[src/rtl/aurora_hls_pkg.sv]
// Shared types and constants for the Aurora HLS link controller and monitor.
package aurora_hls_pkg;

    typedef enum logic [2:0] {
        IDLE    = 3'd0,
        PMA_RST = 3'd1,
        PB_RST  = 3'd2,
        WAIT_UP = 3'd3,
        UP      = 3'd4,
        FAILED  = 3'd5
    } link_state_t;

    localparam logic [12:0] STATUS_OK = 13'h11ff;

endpackage

[src/rtl/aurora_hls_debounce.sv]
// Consecutive-cycle qualifier: o_stable asserts once i_cond has held DEBOUNCE cycles.
module aurora_hls_debounce #(
    parameter logic [15:0] DEBOUNCE = 16'd64
) (
    input  logic i_clk,
    input  logic i_rst,
    input  logic i_cond,
    input  logic i_clear,
    output logic o_stable
);

    logic [15:0] r_cnt;

    always_ff @(posedge i_clk or posedge i_rst) begin
        if (i_rst) begin
            r_cnt <= '0;
        end else if (i_clear || !i_cond) begin
            r_cnt <= '0;
        end else if (r_cnt != DEBOUNCE) begin
            r_cnt <= r_cnt + 16'd1;
        end
    end

    // The current cycle counts, so the decision fires when DEBOUNCE-1 are already banked.
    assign o_stable = i_cond && (r_cnt >= (DEBOUNCE - 16'd1));

endmodule

[src/rtl/aurora_hls_link_ctrl.sv]
// Aurora bring-up/recovery sequencer. Optional statistics: AURORA_HLS_LINK_CTRL_STATS_EN.
//   state   | meaning
//   IDLE    | disabled, core held in reset
//   PMA_RST | pma_init asserted
//   PB_RST  | reset_pb asserted after pma_init release
//   WAIT_UP | waiting for debounced OK status, timeout -> retry
//   UP      | channel up, TX traffic allowed
//   FAILED  | retries exhausted, core held in reset
module aurora_hls_link_ctrl
    import aurora_hls_pkg::*;
#(
    parameter logic [31:0] PMA_INIT_CYCLES = 32'd1024,
    parameter logic [31:0] RESET_PB_CYCLES = 32'd256,
    parameter logic [31:0] LINK_TIMEOUT    = 32'd1000000,
    parameter logic [15:0] DEBOUNCE        = 16'd64,
    parameter logic [7:0]  MAX_RETRIES     = 8'd8
) (
    input  logic        i_clk,
    input  logic        i_rst,
    input  logic        i_enable,
    input  logic        i_reinit_req,
    input  logic [12:0] i_aurora_status,
    output logic        o_pma_init,
    output logic        o_reset_pb,
    output logic        o_tx_enable,
    output logic        o_link_up,
    output logic        o_failed,
    output logic [2:0]  o_state,
    output logic [7:0]  o_retry_count,
    output logic [31:0] o_link_down_count,
    output logic [31:0] o_up_cycles
);

    link_state_t r_state, w_next;
    logic [31:0] r_timer, w_timer_next;
    logic [7:0]  r_retry, w_retry_next;
    logic        w_ok, w_cond, w_stable, w_clear, w_loss;

    assign w_ok    = (i_aurora_status == STATUS_OK);
    assign w_clear = (w_next != r_state);

    always_comb begin
        w_cond = 1'b0;
        if (r_state == WAIT_UP) w_cond = w_ok;
        else if (r_state == UP) w_cond = !w_ok;
    end

    aurora_hls_debounce #(.DEBOUNCE(DEBOUNCE)) u_debounce (
        .i_clk    (i_clk),
        .i_rst    (i_rst),
        .i_cond   (w_cond),
        .i_clear  (w_clear),
        .o_stable (w_stable)
    );

    always_ff @(posedge i_clk or posedge i_rst) begin
        if (i_rst) begin
            r_state <= IDLE;
            r_timer <= '0;
            r_retry <= '0;
        end else begin
            r_state <= w_next;
            r_timer <= w_timer_next;
            r_retry <= w_retry_next;
        end
    end

    always_comb begin
        w_next       = r_state;
        w_timer_next = r_timer;
        w_retry_next = r_retry;
        w_loss       = 1'b0;
        if (!i_enable) begin
            w_next       = IDLE;
            w_timer_next = '0;
            w_retry_next = '0;
        end else if (i_reinit_req && (r_state != IDLE)) begin
            w_next       = PMA_RST;
            w_timer_next = PMA_INIT_CYCLES - 32'd1;
            w_retry_next = '0;
        end else begin
            case (r_state)
                IDLE: begin
                    w_next       = PMA_RST;
                    w_timer_next = PMA_INIT_CYCLES - 32'd1;
                end
                PMA_RST: begin
                    if (r_timer == '0) begin
                        w_next       = PB_RST;
                        w_timer_next = RESET_PB_CYCLES - 32'd1;
                    end else begin
                        w_timer_next = r_timer - 32'd1;
                    end
                end
                PB_RST: begin
                    if (r_timer == '0) begin
                        w_next       = WAIT_UP;
                        w_timer_next = LINK_TIMEOUT - 32'd1;
                    end else begin
                        w_timer_next = r_timer - 32'd1;
                    end
                end
                WAIT_UP: begin
                    if (w_stable) begin
                        w_next       = UP;
                        w_retry_next = '0;
                    end else if (r_timer == '0) begin
                        if (r_retry == (MAX_RETRIES - 8'd1)) begin
                            w_next       = FAILED;
                            w_retry_next = MAX_RETRIES;
                        end else begin
                            w_next       = PMA_RST;
                            w_timer_next = PMA_INIT_CYCLES - 32'd1;
                            w_retry_next = r_retry + 8'd1;
                        end
                    end else begin
                        w_timer_next = r_timer - 32'd1;
                    end
                end
                UP: begin
                    if (w_stable) begin
                        w_next       = PMA_RST;
                        w_timer_next = PMA_INIT_CYCLES - 32'd1;
                        w_loss       = 1'b1;
                    end
                end
                FAILED: begin
                end
                default: begin
                    w_next       = IDLE;
                    w_timer_next = '0;
                end
            endcase
        end
    end

    always_comb begin
        o_pma_init  = 1'b0;
        o_reset_pb  = 1'b0;
        o_tx_enable = 1'b0;
        o_link_up   = 1'b0;
        o_failed    = 1'b0;
        case (r_state)
            IDLE, PMA_RST: begin
                o_pma_init = 1'b1;
                o_reset_pb = 1'b1;
            end
            PB_RST: o_reset_pb = 1'b1;
            UP: begin
                o_tx_enable = 1'b1;
                o_link_up   = 1'b1;
            end
            FAILED: begin
                o_pma_init = 1'b1;
                o_reset_pb = 1'b1;
                o_failed   = 1'b1;
            end
            default: begin
            end
        endcase
    end

    assign o_state       = r_state;
    assign o_retry_count = r_retry;

`ifdef AURORA_HLS_LINK_CTRL_STATS_EN
    logic [31:0] r_link_down_count, r_up_cycles;

    always_ff @(posedge i_clk or posedge i_rst) begin
        if (i_rst) begin
            r_link_down_count <= '0;
            r_up_cycles       <= '0;
        end else begin
            if (w_loss && (r_link_down_count != 32'hFFFF_FFFF))
                r_link_down_count <= r_link_down_count + 32'd1;
            if ((r_state == UP) && (r_up_cycles != 32'hFFFF_FFFF))
                r_up_cycles <= r_up_cycles + 32'd1;
        end
    end

    assign o_link_down_count = r_link_down_count;
    assign o_up_cycles       = r_up_cycles;
`else
    assign o_link_down_count = 32'd0;
    assign o_up_cycles       = 32'd0;
`endif

endmodule

[config.mk]
export PLATFORM = asap7
export DESIGN_NAME = aurora_hls_link_ctrl
export DESIGN_NICKNAME = d
export VERILOG_FILES = /design/src/rtl/aurora_hls_pkg.sv /design/src/rtl/aurora_hls_debounce.sv /design/src/rtl/aurora_hls_link_ctrl.sv
export SDC_FILE = /design/constraint.sdc
export NUM_CORES = 1
export LEC_CHECK = 0
export BUFFER_PORTS_ARGS = -buffer_cell BUFx2_ASAP7_75t_R
export CAP_MARGIN = 20
export CORE_ASPECT_RATIO = 1.75
export CORE_MARGIN = 1.2
export CORE_UTILIZATION = 35
export CORNER = TC
export DETAILED_ROUTE_END_ITERATION = 10
export GPL_ROUTABILITY_DRIVEN = 0
export PLACE_DENSITY_LB_ADDON = 0.3
export SLEW_MARGIN = 0
export SYNTH_ARGS = -nofsm -noshare
export SYNTH_HDL_FRONTEND = slang
export SYNTH_SLANG_ARGS = --single-unit
[constraint.sdc]
# times in ps, capacitances in fF
create_clock -name i_clk -period 536 [get_ports i_clk]
set_input_delay 107.2 -clock i_clk [delete_from_list [all_inputs] [get_ports i_clk]]
set_output_delay 107.2 -clock i_clk [all_outputs]
set_load 0.5 [all_outputs]
==> metrics.txt <==
CTS H-tree depth 2; Num CTS Buffers 5; # setup viols final 0; CORE AREA around 150 um2; Gate Count Post-Synth 420; crit path launch type register; Slew @ Worst Pin 238.2 ps; CTS tree built; Tot GR Track Use 0.06258; Initial Util 0.3618; area delta synth->final 10.58%; Final Power 0.1545 mW; commonest non-fill, non-tap cell in the layout TIELOx1; library cells used by synthesis 41; Worst slew margin 0.2556; fin nets 514; post-cts repair resize count 0; hold_buf cts 0; crit share post-route 0.8538; DR vias 3790; vias in the first global route 3717; synth warn 1; #FFs+latches synth between 40 and 50; Clock Latency Late Sink 58 ps; PD cells 2626 nW/um2; CP top delay family simple AND/OR/NAND/NOR gates; largest net degree at the start of global routing 50; highest-count cells in the layout ignoring fill and taps 64 x TIELOx1, 49 x DFFASRHQNx1, 49 x TIEHIx1, 38 x AO21x1, 35 x INVx1; clk sinks between 40 and 50; Setup Total Neg Slack 0 ps; starting DRC count in detailed routing 69; Synth Cell Area 53.22 um2; WS Path Type reg -> reg; TritonRoute pass-1 iters 4; share of cells above drive strength 1 0.2495; Crit path arrival time roughly 510 ps; die area roughly 220 um2; Ant. Diodes 0; Die Ht 18.71 um; postcts setup bufs 0; Reg clk slew, reported paths 26 ps; final antenna-violating net count 0; Worst Skew 4.189 ps; Hold Vio Cnt, Final 0; Hold Crit Class reg -> reg; Seq/Total Area, Yosys 0.3490; max_cap viols 0; outcome complete, no violations; wl on M2 376 um; unrepaired setup endpoints after global routing false; Buf/Inv on CP 1; hpwl dp 890.6 um; final wirelength ~1100 um; clk buf depth 2; P_leak 42.39 nW; hold_ws 56.04 ps; DRC errors left 0; vias per cell 6.163; Max FO, Critical Path 23; WL M3 625 um; Die Width 11.72 um; first-pass GRT wire length 1797 um; crit-path cells OR5x1 > OR2x2 > OR4x2 > OA211x2 > AO21x2 > BUFx6f > AND2x4 > AO22x1; Mapped Avg Cell Area 0.1267 um2; row cnt 59; Boundary Pins 97; DR WL M4 between 90 and 100 um; IO buf count 32; routed len/inst between 1.5 and 2 um; Slowest-stage cell, CP DFFASRHQNx1; CP max stage delay 79 ps; ys flop type DFFASRHQNx1; Worst Path Required between 500 and 600 ps; Root Driver BUFx4; share of flip-flops with an asynchronous set or reset 1.000; CP Capture Type register; post-route minimum period between 400 and 500 ps; fin. max-slew vios 0; peak supply drop 1.328 mV; grt total ovfl 0; fmax 2185 MHz
==> where the power goes <==
part | switching (mW) | total (mW) | internal [mW]
sequential | 0.00259 | 0.0690 | 0.0664
combinational | 0.0173 | 0.0272 | 0.00992
clock | 0.0332 | 0.0583 | 0.0251
==> routing by layer <==
metal,GRT usage,share of wire
M2,0.1155,0.33
M4,0.02088,0.085
M5,0.01839,0.024
M7,0,0
M6,0,0
M3,0.1463,0.56
==> state kept, by name (all words and copies together), names as in the netlist <==
name              flops
r_timer              32
u_debounce.r_cnt      6
o_retry_count         8
o_state               3
==> final cells by class <==
class	count	area, um2
fill	793	88.25
tap	118	3.441
sequential	49	18.57
tie	113	4.943
timing repair buffer	38	2.916
multi-input combinational	252	26.51
inverter	38	1.706
clock buffer	7	0.7582
==> logic make-up after synthesis <==
kind of cell / synth area share
compound gates: 0.2458
flops: 0.3490
fa+ha+maj: 0.002466
buf+inv: 0.1512
xor+xnor: 0.01808
other cells: 0.001644
simple gates: 0.2318
==> worst reg2reg max path: stages, from the launching register on <==
cell	delay, ps
DFFASRHQNx1	79
OR5x1	63
OR2x2	34
OR4x2	52
OA211x2	49
AO21x2	60
BUFx6f	48
AND2x4	40
AO22x1	27
==> synth_stat cells, types with 2 or more instances <==
| cell type | n | area (um2) |
|---|---|---|
| BUFx2 | 74 | 5.395 |
| DFFASRHQNx1 | 49 | 18.57 |
| AO21x1 | 38 | 3.324 |
| INVx1 | 36 | 1.575 |
| AND3x1 | 31 | 2.712 |
| AND2x2 | 28 | 2.449 |
| AND4x1 | 17 | 1.735 |
| OAI21x1 | 17 | 1.983 |
| NAND2x1 | 16 | 1.400 |
| OA21x2 | 14 | 1.429 |
| AOI21x1 | 13 | 1.516 |
| OR3x1 | 11 | 0.9623 |
| AO22x2 | 6 | 0.8748 |
| AO32x1 | 6 | 0.6998 |
| NOR2x1 | 6 | 0.5249 |
| AO31x2 | 4 | 0.9331 |
| OR2x2 | 4 | 0.3499 |
| OR5x1 | 4 | 0.4666 |
| XNOR2x2 | 4 | 0.6415 |
| AND3x2 | 3 | 0.3062 |
| AO22x1 | 3 | 0.3937 |
| BUFx12f | 3 | 0.7873 |
| NAND3x1 | 3 | 0.4811 |
| OA211x2 | 3 | 0.3499 |
| OR4x1 | 3 | 0.3062 |
| AND5x1 | 2 | 0.2333 |
| AO21x2 | 2 | 0.2041 |
| AOI211x1 | 2 | 0.3499 |
| AOI22x1 | 2 | 0.2916 |
| BUFx3 | 2 | 0.1750 |
| INVx2 | 2 | 0.1166 |
| OA31x2 | 2 | 0.4374 |
| XOR2x2 | 2 | 0.3208 |
==> final timing paths <==
check	from	end	slack, ps	cells after the start
worst max-delay path	u_debounce.r_cnt[0]	r_timer[8]	78	8
worst min-delay path	r_timer[31]	r_timer[31]	56	1
worst max register to register	u_debounce.r_cnt[0]	r_timer[8]	78	8
worst min register to register	r_timer[31]	r_timer[31]	56	1
max in group asynchronous	i_rst	r_timer[22]	386	2
min in group asynchronous	i_rst	o_retry_count[1]	90	2
==> metrics by stage <==
stage	util	instances	cell area [um2]	worst slack [ps]
after global routing	0.4000	615	58.84	66.56
final	0.4000	615	58.84	78.35
after detailed placement	0.3949	608	58.09	60.02
after floorplan	-	531	58.07	132.5
after global placement	0.3949	608	58.09	65.69
after CTS	0.4000	615	58.84	80.79
No activity file was read; power rests on OpenSTA's default activity.
